### config.mk
export PLATFORM = ihp-sg13g2
export DESIGN_NAME = clk_div_ctrl
export DESIGN_NICKNAME = d
export VERILOG_FILES = /design/src/rtl/clk_div_pkg.sv /design/src/rtl/clk_div_upd_hs.sv /design/src/rtl/clk_div_ctrl.sv
export SDC_FILE = /design/constraint.sdc
export NUM_CORES = 1
export LEC_CHECK = 0
export BUFFER_PORTS_ARGS = -buffer_cell sg13g2_buf_2
export CORE_MARGIN = 22
export CORE_UTILIZATION = 30
export DETAILED_ROUTE_END_ITERATION = 10
export SLEW_MARGIN = 30
export SYNTH_ARGS = -nofsm -noshare
export SYNTH_HDL_FRONTEND = slang
export SYNTH_SLANG_ARGS = --single-unit
### constraint.sdc
create_clock -name clk_in -period 1.5 [get_ports clk_in]
set_input_delay 0 -clock clk_in [delete_from_list [all_inputs] [get_ports clk_in]]
set_output_delay 0 -clock clk_in [all_outputs]
set_load 0.02 [all_outputs]
### src/rtl/clk_div_pkg.sv
// clk_div_pkg: shared FSM states and divisor limits for the clock-divider controller
package clk_div_pkg;

    typedef enum logic [1:0] {IDLE, RUN, DRAIN} div_state_t;

    localparam int MIN_DIV = 2;

endpackage

### src/rtl/clk_div_upd_hs.sv
// clk_div_upd_hs: pending-divisor register with valid/ready handshake and err/done pulses
module clk_div_upd_hs
    import clk_div_pkg::*;
#(
    parameter int CNT_W = 8
) (
    input  logic             clk_in,
    input  logic             rst,
    input  logic             div_req,
    input  logic [CNT_W-1:0] div_val,
    input  logic             apply_ok,
    output logic             div_ready,
    output logic             div_err,
    output logic             div_done,
    output logic             load,
    output logic [CNT_W-1:0] pend_div
);

    logic pend_valid;
    logic accept;
    logic bad;

    assign div_ready = !pend_valid;
    assign accept    = div_req && div_ready;
    assign bad       = div_val < CNT_W'(MIN_DIV);
    assign load      = pend_valid && apply_ok;

    always_ff @(posedge clk_in) begin
        if (rst) begin
            pend_valid <= 1'b0;
            pend_div   <= '0;
            div_err    <= 1'b0;
            div_done   <= 1'b0;
        end else begin
            pend_valid <= pend_valid ? !apply_ok : (accept && !bad);
            pend_div   <= accept ? div_val : pend_div;
            div_err    <= accept && bad;
            div_done   <= load;
        end
    end

endmodule

### src/rtl/clk_div_ctrl.sv
// clk_div_ctrl: runtime-programmable integer clock divider with period-aligned divisor updates
module clk_div_ctrl
    import clk_div_pkg::*;
#(
    parameter int CNT_W   = 8,
    parameter int DEF_DIV = 3
) (
    input  logic             clk_in,
    input  logic             rst,
    input  logic             en,
    input  logic             div_req,
    input  logic [CNT_W-1:0] div_val,
    output logic             div_ready,
    output logic             div_done,
    output logic             div_err,
    output logic [CNT_W-1:0] cur_div,
    output logic [CNT_W-1:0] phase,
    output logic             tick,
    output logic             clk_out,
    output logic             busy
);

    div_state_t       state, state_n;
    logic [CNT_W-1:0] phase_n;
    logic [CNT_W-1:0] cur_div_n;
    logic [CNT_W-1:0] pend_div;
    logic             wrap;
    logic             load;

    assign busy = state != IDLE;
    assign wrap = busy && (phase == cur_div - CNT_W'(1));
    assign tick = wrap;

    clk_div_upd_hs #(.CNT_W(CNT_W)) u_hs (
        .clk_in    (clk_in),
        .rst       (rst),
        .div_req   (div_req),
        .div_val   (div_val),
        .apply_ok  (!busy || wrap),
        .div_ready (div_ready),
        .div_err   (div_err),
        .div_done  (div_done),
        .load      (load),
        .pend_div  (pend_div)
    );

    always_comb begin
        state_n   = en ? RUN : ((busy && !wrap) ? DRAIN : IDLE);
        phase_n   = (busy && !wrap) ? phase + CNT_W'(1) : '0;
        cur_div_n = load ? pend_div : cur_div;
    end

    always_ff @(posedge clk_in) begin
        if (rst) begin
            state   <= IDLE;
            phase   <= '0;
            cur_div <= CNT_W'(DEF_DIV);
            clk_out <= 1'b0;
        end else begin
            state   <= state_n;
            phase   <= phase_n;
            cur_div <= cur_div_n;
            clk_out <= (state_n != IDLE) && (phase_n < (cur_div_n >> 1));
        end
    end

endmodule

# == Word-level counts from Yosys, hierarchy flattened ==
# Cells that the tools add are included.
# totals
in_bits,12
ff_bits,30
# classes
n_addsub,2
n_eq_ne,1
mux,5
magnitude_cmp,2
n_reduce_logical,15
# ops
operator,count
8-bit two-way mux,2
8-bit by 1-bit adder with 8-bit output (second input constant),1
8-bit == test,1
8-bit by 2-bit less-than comparator with 1-bit output (second input constant),1
8-bit by 7-bit less-than comparator with 1-bit output,1
8-bit by 1-bit subtractor with 8-bit output (second input constant),1
1-bit logical AND,7
1-bit zero test,5
2-bit two-way mux,2
2-bit nonzero test,2
1-bit logical OR,1
1-bit two-way mux,1

# == Logic depth before layout (Yosys ltp) ==
# Gate-level depths: netlist (run 1).
# depth
depth_word,9
depth_mapped,11
depth_no_buf,9

# == Cells and area by module ==
# A second synthesis (run 1) with hierarchy kept.
# unflattened
hier_cells,190
area_unflattened_um2,3109.8
# modules_own_cells
module,area_each_um2,cells_each,instances,seq_area_each_um2
clk_div_ctrl,2248.0,141,1,930.8
clk_div_upd_hs,861.8,49,1,538.9

# == Worst setup path after synthesis (run 1) ==
# No wires, ideal clock.
# synth_path
kind,register to register
from,reg cur_div[3]
to,reg clk_out
arrival_ns,1.679
stages_incl_launch_ff,12
path_buffers,2
path_slack_ns,-0.317
cell_sequence,dfrbpq_1 buf_16 or3_1 nor4_1 nor3_1 nor4_2 o21ai_1 buf_4 mux2_1 o21ai_1 a21oi_1 nor4_1
# synth_between
elab_chain_len,9
word_cells_on_any_way,14
# synth_rtl
element,line_no,text
from (decl),clk_div_ctrl.sv:16,"output logic [CNT_W-1:0] cur_div,"
from (signal assigned),clk_div_ctrl.sv:57,cur_div <= CNT_W'(DEF_DIV);
from (signal assigned),clk_div_ctrl.sv:62,cur_div <= cur_div_n;
8-bit by 1-bit subtractor with 8-bit output (*),clk_div_ctrl.sv:31,assign wrap = busy && (phase == cur_div - CNT_W'(1));
8-bit == test (*),clk_div_ctrl.sv:31,
1-bit logical AND (*),clk_div_ctrl.sv:31,
named net tick,clk_div_ctrl.sv:18,"output logic tick,"
"parallel branches: the longest is 5 deep, another holds 8-bit by 7-bit less-than comparator with 1-bit output",-,
1-bit logical AND (*),clk_div_ctrl.sv:63,clk_out <= (state_n != IDLE) && (phase_n < (cur_div_n >> 1));
to (signal assigned),clk_div_ctrl.sv:63,
to (decl),clk_div_ctrl.sv:19,"output logic clk_out,"
# Mark *: on every way through the listed nets, which the timed path passes.
# A chain may end at the register's enable or synchronous reset.

# == Worst setup path after layout (run 1) ==
# layout_path
from,reg phase[7]
to,reg clk_out
# layout_between
elab_chain_len,8
word_cells_on_any_way,14
# layout_rtl
element,line_no,text
from (decl),clk_div_ctrl.sv:17,"output logic [CNT_W-1:0] phase,"
from (signal assigned),clk_div_ctrl.sv:61,phase <= phase_n;
"parallel branches: the longest is 7 deep, another holds 8-bit by 1-bit adder with 8-bit output",-,
1-bit logical AND (*),clk_div_ctrl.sv:63,
# Mark *: on every way between the ends.

==> results of run 1 <==
flip-flops by register name (all words and copies together) (netlist names):
name,count
clk_out,1
state,2
u_hs.div_done,1
cur_div,8
phase,8
u_hs.pend_valid,1
u_hs.div_err,1
u_hs.pend_div,8
cell type report:
type	instances	area, µm²	area share
Clock buffer	14	166.9	0.03695
Clock inverter	2	10.89	0.002410
Inverter	7	38.10	0.008434
Multi-Input combinational cell	156	1608	0.3558
Sequential cell	30	1484	0.3285
Tie cell	30	217.7	0.04819
Timing Repair Buffer	103	992.5	0.2197
cells by family (layout without fill, tap and decap cells):
family                 count (synthesis)  count (layout)  share of synthesized area
buffers and inverters                 15             126                    0.05955
AND/OR/NAND/NOR                      103             103                     0.2876
other                                  1              30                   0.002247
multiplexers                           6               6                    0.03596
flip-flops                            30              30                     0.4551
AO/OA/AOI/OAI                         35              35                     0.1056
XOR/XNOR                              12              12                    0.05393
metrics by stage:
| stage | area (µm²) | hold slack [ns] | util | total power (W) | setup TNS [ns] |
|---|---|---|---|---|---|
| 2_1_floorplan | 3458 | 0.05585 | - | 0.001254 | -0.4743 |
| 3_3_place_gp | 3963 | 0.1599 | 0.3762 | 0.001308 | -0.1781 |
| 3_5_place_dp | 3963 | 0.1674 | 0.3762 | 0.001312 | -0.5596 |
| 4_1_cts | 4380 | 0.2844 | 0.4158 | 0.001813 | -0.1377 |
| 5_1_grt | 4518 | 0.2895 | 0.4289 | 0.001887 | -1.019 |
| 6_report | 4518 | 0.2971 | 0.4289 | 0.001812 | -0.2614 |
cells in the mapped netlist, drive strengths merged, types with 3 or more instances:
cell type   n
inv         7
nor3        7
or2         5
nand2      28
xor2        8
o21ai      11
dfrbpq     30
nand3      11
buf         8
nand2b      6
mux2        6
nor4        8
xnor2       4
a21oi      19
nor2       18
and2        3
nor2b       8
path summary, 6_finish.rpt:
check	depth (start not counted)	endpoint	slack (ns)	from
hold / removal	3	state[1]	0.30	en
hold reg to reg	2	cur_div[5]	0.31	u_hs.pend_div[5]
setup reg to reg	10	clk_out	-0.10	phase[7]
setup / recovery	10	clk_out	-0.10	phase[7]
per-layer routing:
metal / routed length (µm) / part of all wire / vias up
Metal5: 0 / 0 / -
Metal4: 182 / 0.026 / 0
Metal3: 3027 / 0.43 / 27
Metal2: 3812 / 0.54 / 766
Metal1: - / - / 968
power by group through the flow:
stage	combinational, W	sequential (W)	clock, W
finish	0.000213	0.00113	0.000472
global route	0.000234	0.00113	0.000525
CTS	0.000195	0.00113	0.000492
detailed placement	0.000173	0.00114	0
global placement	0.000170	0.00114	0
floorplan	0.000112	0.00114	0
worst reg2reg max path: cells and delay by family, from the launching register on:
family                    cells  stage delay (ns)
buffers and inverters         1             0.11
and+or+nand+nor               4             0.56
muxes                         1             0.15
AOI/OAI and AO/OA             3             0.34
DFF                           1             0.20
xor gates and xnor gates      1             0.10
timing repair:
item	4_1_cts	5_1_grt
hold buffers	11	0
endpoints found under the setup margin	16	19
gates resized for setup	8	18
setup buffers	4	6
pin swaps	14	11
endpoints found under the hold margin	14	0
==> results_dict.tcl, run 1 <==
set metrics [dict create \
    status "finished with violations" \
    violations "setup timing" \
    sw_frac_of_total 0.1818 \
    ys_ff_latch 30 \
    cts_root_buf "buf_4" \
    h-tree-depth 3 \
    fin_crit_ns 1.601 \
    fillers 682 \
    core_um2 10530 \
    finalHoldViolations 0 \
    fin_ws_ns -0.1010 \
    gp_congestion 0.4983 \
    ant_nets 0 \
    fin_crit_sh 1.067 \
    rsz0062_at_grt "true" \
    die_width_um 147.8 \
    dp_slack_ns -0.1007 \
    layout.nets 349 \
    worst_slew_pin_slew_ns 0.1843 \
    cp_num_buf_inv 1 \
    grt_pass1_vias 1824 \
    path_common_cell "o21ai_1" \
    antenna_found_initial 0 \
    leakagePower_nw 393.3 \
    gr-usage-metal4 0 \
    drt_iter0_markers 49 \
    clk_path_buf_depth 2 \
    power-per-cell-area_nw_per_um2 401.0 \
    crit_path_end_kind "register" \
    crit_type "register to register" \
    synth_area_leaders "dfrbpq_1, nand2_1, a21oi_1, nor2_1, xor2_1" \
    tap_cells 0 \
    num_vias 1761 \
    cts_tree "done" \
    slew_viol_final 0 \
    drv_fanout 0 \
    start_util 0.3066 \
    cts.sinks 30 \
    dr.pass1.iters 4 \
    use_metal3 0.07517 \
    seqPwrFrac 0.622 \
    yosysWarnings 1 \
    p_comb_frac 0.117 \
    cp_data_arrival_time_ns 1.69 \
    syn_to_final_growth_pct 39.89 \
    drv_cap 0 \
    dp_cells 306 \
    mostFrequentLayoutCells "buf_1, buf_2, tiehi" \
    mappedNetlistArea_um2 3230 \
    die_h_um 147.8 \
    drt-wirelength-per-cell_um 20.53 \
    clkTransAtPathRegs_ns 0.04 \
    worstPathRequired_ns 1.59 \
    drive_gt1_frac 0.2281 \
    hold_class "primary input to register" \
    worstPathMaxFanout 3 \
    maxSlewHeadroom 0.9265 \
    power_switching_w 0.0003294 \
    skew_ns 0.006926 \
    grt-ovfl-total 0 \
    synth_area_per_cell_um2 15.99 \
    power.internal_w 0.001482 \
    busiest_layer "Metal2" \
    p_clk_frac 0.260 \
    grt_usage 0.04648 \
    grt_max_degree 9 \
    vias_per_cell 5.149 \
    syn_inst 202 \
    synth_ff_type "dfrbpq_1" \
    mostFrequentLayoutCell "buf_1" \
    worstPathCellList "xor2_1 > buf_2 > and4_1 > nor3_2 > nor4_2 > o21ai_1 > mux2_1 > o21ai_1 > a21oi_1 > nor4_1" \
    die_area_um2 21830 \
    synth_top_area_share 0.4551 \
    portBuffers 33 \
    fmax_mhz 624.6 \
    routed_wl_um 7021 \
    pin_count 34 \
    setup_viol 6 \
    numCtsBuffers 9 \
    crit_family "simple AND/OR/NAND/NOR gates" \
    clk-insertion-delay-late_ns 0.23 \
    ys_seq_area_frac 0.4551 \
    critPathLaunchType "register" \
    ys_types 35 \
    grt_pass1_wl_um 11040 \
    fin_cells 342 \
    max_stage_delay_ns 0.20 \
    ir_worst_vdd_uv 4257 \
    rows 27 \
    grt.metal2_usage 0.1156 \
    hpwl_um 5530 \
    crit_slowest_cell "dfrbpq_2" \
    diodes 0 \
    drc 0 \
    yosys.area.top_type "dfrbpq_1" \
]
Note: power is estimated with default switching activity, not from simulation.
==> run 2, diff against run 1 <==
--- a/config.mk
+++ b/config.mk
@@ -5,6 +5,7 @@
 export SDC_FILE = /design/constraint.sdc
 export NUM_CORES = 1
 export LEC_CHECK = 0
+export ABC_AREA = 1
 export BUFFER_PORTS_ARGS = -buffer_cell sg13g2_buf_2
 export CORE_MARGIN = 22
 export CORE_UTILIZATION = 30
==> run 2 against run 1 <==
- the flow still finishes with violations (setup timing)
- non-clock buffer count increased by 17
- critical path depth increased by 8
- highest routed layer unchanged
- wire length decreased by 3.8%
- cell count increased by 13%
- critical endpoint unchanged
- die area decreased by 3.3%
- utilization increased by 3.6 points
- global-route usage decreased by 0.13 points
- first-iteration DRC count increased by 53%
- worst hold slack got worse by 0.022 ns
- clock power decreased by 1%
==> results_dict.tcl, run 2 <==
set metrics [dict create \
    drt-wirelength-per-cell_um 17.50 \
    post_dp_cell_area_um2 3954 \
    yosys.area.top_type "dfrbpq_1" \
    fin_tns_setup_ns -1.248 \
    ys_ff_latch 30 \
    yosysMostFrequentCell "nand2_1" \
    die_h_um 145.3 \
    use_metal3 0.06612 \
    ant_nets 0 \
    synth-compound-area-share 0.09727 \
    h-tree-depth 3 \
    mappedNetlistArea_um2 3077 \
    reg2reg_from "cur_div[0]" \
    die_area_um2 21110 \
    syn_inst 226 \
    crit_type "register to register" \
    dr.pass1.iters 4 \
    r2r_cells 18 \
    fin_crit_ns 1.764 \
    skew_ns 0.007670 \
    cts_tree "done" \
    fin_crit_sh 1.176 \
    cts_root_buf "buf_4" \
    worst_slew_pin_slew_ns 0.2030 \
    fillers 651 \
    leakagePower_nw 346.7 \
    final_core_util 0.4650 \
    worstPathRequired_ns 1.61 \
    clk-insertion-delay-late_ns 0.22 \
    mostFrequentLayoutCells "buf_1, nand2_1, buf_2" \
    ir_worst_vdd_uv 3302 \
    synthSimpleGateAreaFrac 0.3172 \
    fmax_mhz 566.9 \
    layout.nets 393 \
    whs_path_depth 3 \
    reg_top3 "cur_div x8, phase x8, u_hs.pend_div x8" \
    fin_ws_ns -0.2641 \
    core_um2 9907 \
    hpwl_um 5065 \
    drt_iter0_markers 75 \
    r2r-end "clk_out" \
    tap_cells 0 \
    reg2reg_slack_ns -0.26 \
    vias_per_cell 4.617 \
    numCtsBuffers 9 \
    hold_path_end "state[1]" \
    synth.area.mux_share 0 \
    setup_viol 13 \
    power-per-cell-area_nw_per_um2 412.9 \
    slew_viol_final 0 \
    synth_area_per_cell_um2 13.62 \
    cp_data_arrival_time_ns 1.87 \
    num_vias 1782 \
    hp-start "en" \
    portBuffers 33 \
    critPathLaunchType "register" \
    grt_pass1_wl_um 10560 \
    syn_to_final_growth_pct 49.71 \
    cts.sinks 30 \
    hold_class "primary input to register" \
    grt_max_degree 9 \
    maxSlewHeadroom 0.9190 \
    start_util 0.3106 \
    gp_congestion 0.4959 \
    drive_gt1_frac 0.2150 \
    fin_cells 386 \
    pin_count 34 \
    drc 0 \
    synth_xor_area_frac 0.03302 \
    synth_comb_area_leader "simple AND/OR/NAND/NOR gates" \
    dp_cells 340 \
    synth_ff_type "dfrbpq_1" \
    gr-usage-metal4 0 \
    synthTopCellsByCount "nand2_1, nor2_1, dfrbpq_1, inv_1, a21oi_1" \
    synth_top_area_share 0.4776 \
    rsz0062_at_grt "true" \
    grt_usage 0.04521 \
    grt.metal2_usage 0.1217 \
    synth_area_leaders "dfrbpq_1, nand2_1, nor2_1, inv_1, a21oi_1" \
    ys_seq_area_frac 0.4776 \
    crit_path_end_kind "register" \
    finalHoldViolations 0 \
    clk_path_buf_depth 2 \
    status "finished with violations" \
    routed_wl_um 6755 \
    busiest_layer "Metal2" \
    diodes 0 \
    yosysWarnings 1 \
    hold_ws_ns 0.2752 \
    drv_fanout 0 \
    grt-ovfl-total 0 \
    mostFrequentLayoutCell "buf_1" \
    drv_cap 0 \
    violations "setup timing" \
    ys_types 24 \
    antenna_found_initial 0 \
    rows 26 \
    die_width_um 145.3 \
    finalInstanceArea_um2 4607 \
    grt_pass1_vias 1772 \
    clkTransAtPathRegs_ns 0.04 \
    worstPathMaxFanout 8 \
]
run 2: through the flow:
step / setup slack, ns / power (W)
floorplan: -0.1232 / 0.001295
global placement: -0.2471 / 0.001390
detailed placement: -0.2771 / 0.001392
CTS: -0.1869 / 0.001908
global route: -0.3983 / 0.001992
finish: -0.2641 / 0.001902
run 2: repair_timing:
item / in CTS / in global routing
pin swaps: 9 / 16
setup buffers: 12 / 6
hold buffers: 13 / 0
cloned: 0 / 0
endpoints found under the hold margin: 12 / 0
resized for setup: 15 / 12
setup endpoints to repair: 9 / 20
run 2: worst max-delay path, stage by stage (launching register included):
cell and delay [ns]:
dfrbpq_2 0.20, nor2_2 0.09, buf_1 0.08, nand4_1 0.09
buf_4 0.11, nand2_1 0.05, nand2_2 0.06, xnor2_1 0.12
nor2_2 0.06, nand2_2 0.06, nand2_2 0.07, nand2_2 0.13
buf_1 0.11, nand2_2 0.04, o21ai_1 0.08, buf_1 0.09
a22oi_1 0.10, nand2_2 0.06, a21oi_2 0.06
run 2: report_power, final:
group          total, W  internal (W)  switching, W
clock          0.000466      0.000260      0.000205
combinational  0.000292      0.000135      0.000157
sequential      0.00114       0.00113     0.0000156
total           0.00190       0.00152      0.000377
run 2: kinds of logic after synthesis:
group | after synthesis
XOR/XNOR | 7
AO/OA/AOI/OAI | 32
flip-flops | 30
AND/OR/NAND/NOR | 120
other | 1
buffers and inverters | 36
run 2: worst max path at each step:
stage                    start  endpoint  cells after the start
floorplan           cur_div[1]   clk_out                     18
finish              cur_div[0]   clk_out                     18
detailed placement  cur_div[1]   clk_out                     18
CTS                 cur_div[0]   clk_out                     22
global route        cur_div[0]   clk_out                     18
global placement    cur_div[1]   clk_out                     18
run 2: cell type report:
| cell class | instances | area [µm²] | area share |
|---|---|---|---|
| Tie cell | 30 | 217.7 | 0.04726 |
| Inverter | 31 | 174.2 | 0.03781 |
| Timing Repair Buffer | 120 | 1110 | 0.2410 |
| Clock inverter | 2 | 10.89 | 0.002363 |
| Sequential cell | 30 | 1473 | 0.3198 |
| Multi-Input combinational cell | 159 | 1453 | 0.3155 |
| Clock buffer | 14 | 166.9 | 0.03623 |
run 2: routing by layer:
metal   vias up  wire length [µm]
Metal5        -                 0
Metal4        0               123
Metal3       23              2701
Metal2      736              3929
Metal1     1023                 -
==> run 3, diff against run 2 <==
--- a/config.mk
+++ b/config.mk
@@ -7,9 +7,12 @@
 export LEC_CHECK = 0
 export ABC_AREA = 1
 export BUFFER_PORTS_ARGS = -buffer_cell sg13g2_buf_2
+export CELL_PAD_IN_SITES_DETAIL_PLACEMENT = 0
+export CELL_PAD_IN_SITES_GLOBAL_PLACEMENT = 1
 export CORE_MARGIN = 22
 export CORE_UTILIZATION = 30
 export DETAILED_ROUTE_END_ITERATION = 10
+export PLACE_DENSITY_LB_ADDON = 0.1
 export SLEW_MARGIN = 30
 export SYNTH_ARGS = -nofsm -noshare
 export SYNTH_HDL_FRONTEND = slang
==> run 3 against run 2 <==
- the flow still finishes with violations (setup timing)
- worst setup slack improved by 0.061 ns
- via count is 3.4% lower
- worst hold slack got worse by 0.0071 ns
- cell count decreased by 0.52%
- sequential power about the same
- sequential cell count is the same
- first-iteration DRC count shrank 29%
==> results_dict.tcl, run 3 (synthesis results as in run 2) <==
set metrics [dict create \
    status "finished with violations" \
    violations "setup timing" \
    drive_gt1_frac 0.2318 \
    worst_slew_pin_slew_ns 0.1898 \
    routed-wl-metal3_um 3029 \
    core_um2 9907 \
    crit_type "register to register" \
    tap_cells 0 \
    slew_viol_final 0 \
    ir_worst_vdd_uv 3059 \
    fin_cells 384 \
    seqPwrFrac 0.598 \
    cp_data_arrival_time_ns 1.81 \
    pin_count 34 \
    drt_iter0_markers 53 \
    die_area_um2 21110 \
    ant_nets 0 \
    power-per-cell-area_nw_per_um2 411.9 \
    layout.nets 391 \
    grt-ovfl-total 0 \
    routed_wl_um 6819 \
    fmax_mhz 587.2 \
    mostFrequentLayoutCells "buf_1, buf_2, nand2_1" \
    gp_congestion 0.5025 \
    fin_tns_setup_ns -0.6974 \
    numCtsBuffers 9 \
    grt_usage 0.04709 \
    start_util 0.3106 \
    p_clk_frac 0.245 \
    final_core_util 0.4689 \
    routed.top_layer "Metal4" \
    power.internal_w 0.001529 \
    dp_cells 341 \
    diodes 0 \
    dr.pass1.iters 4 \
    cts.sinks 30 \
    drv_cap 0 \
    hpwl_um 5270 \
    num_vias 1722 \
    worstPathRequired_ns 1.61 \
    finalInstanceArea_um2 4645 \
    grt_pass1_vias 1832 \
    regArea_um2 1473 \
    metal2Wirelength_um 3752 \
    fin_crit_sh 1.135 \
    die_width_um 145.3 \
    fillers 662 \
    sw_frac_of_total 0.2006 \
    leakagePower_nw 343.7 \
    die_h_um 145.3 \
    drc 0 \
    critPathLaunchType "register" \
    h-tree-depth 3 \
    worstPathMaxFanout 3 \
    clkTransAtPathRegs_ns 0.04 \
    power_switching_w 0.0003839 \
    skew_ns 0.007284 \
    crit_path_end_kind "register" \
    clk-insertion-delay-late_ns 0.23 \
    maxSlewHeadroom 0.9243 \
    fin_crit_ns 1.703 \
    cts_root_buf "buf_4" \
    syn_to_final_growth_pct 50.94 \
    fin_ws_ns -0.2029 \
    p_comb_frac 0.157 \
    mostFrequentLayoutCell "buf_1" \
    multi_input_area_um2 1481 \
    antenna_found_initial 0 \
    rows 26 \
    portBuffers 33 \
    cts_tree "done" \
    drt-wirelength-per-cell_um 17.76 \
    post_dp_cell_area_um2 3988 \
    grt_pass1_wl_um 10840 \
    finalHoldViolations 0 \
    setup_viol 12 \
    routed-wl-metal4_um 36 \
    drv_fanout 0 \
    clk_path_buf_depth 2 \
    grt_max_degree 9 \
    vias_per_cell 4.484 \
    hold_class "primary input to register" \
    reg_top3 "cur_div x8, phase x8, u_hs.pend_div x8" \
    rsz0062_at_grt "true" \
]
## run 3: timing repair
item	CTS	global route
hold endpoints to repair	12	1
setup buffers	15	6
gates resized for setup	19	15
pin swaps	9	11
hold buffers	12	1
setup endpoints to repair	12	19
## run 3: final timing paths
path	startpoint	end	slack, ns	cells after the start
min reg2reg	u_hs.pend_div[5]	u_hs.pend_div[5]	0.29	2
max reg2reg	cur_div[0]	clk_out	-0.20	20
min	en	state[1]	0.27	3
max	cur_div[0]	clk_out	-0.20	20
## run 3: stage by stage
stage	setup WS, ns	hold slack, ns	total power [W]
floorplan	-0.1232	0.05872	0.001295
global placement	-0.2342	0.1425	0.001402
detailed placement	-0.2779	0.1421	0.001401
CTS	-0.1854	0.008151	0.001917
global route	-0.3686	0.2402	0.002007
finish	-0.2029	0.2681	0.001913
## run 3: cell type report
cell class | count | area share
multi-input cells | 159 | 0.3188
flip-flops and latches | 30 | 0.3172
repair buffers | 118 | 0.2406
tie cells | 30 | 0.04688
inverters | 31 | 0.03828
clock buffers | 14 | 0.03594
clock inverters | 2 | 0.002344
## run 3: layer usage
| layer | global-route usage | vias up |
|---|---|---|
| Metal1 | - | 1017 |
| Metal2 | 0.1197 | 689 |
| Metal3 | 0.07418 | 16 |
| Metal4 | 0 | 0 |
| Metal5 | 0 | - |
## run 3: critical path: stages (launching register included)
cell and delay [ns]:
dfrbpq_2 0.20, nor2_2 0.07, buf_1 0.08, nand4_1 0.15, nand2_1 0.07, nand2_1 0.07
xnor2_1 0.13, nor2_2 0.07, nand2_2 0.06, nand2_2 0.06, nand2_2 0.08, buf_2 0.10
nand2b_1 0.06, nand2_2 0.07, nor2_2 0.06, nand2_2 0.06, nand2_2 0.05, nand2_2 0.04
nand2_2 0.03, nand2_2 0.05, a21oi_2 0.05
## run 3: power groups by stage
stage	clock (W)	sequential (W)	combinational, W
floorplan	0	0.00117	0.000127
global placement	0	0.00116	0.000246
detailed placement	0	0.00116	0.000245
CTS	0.000488	0.00114	0.000285
global route	0.000526	0.00115	0.000335
finish	0.000469	0.00114	0.000301
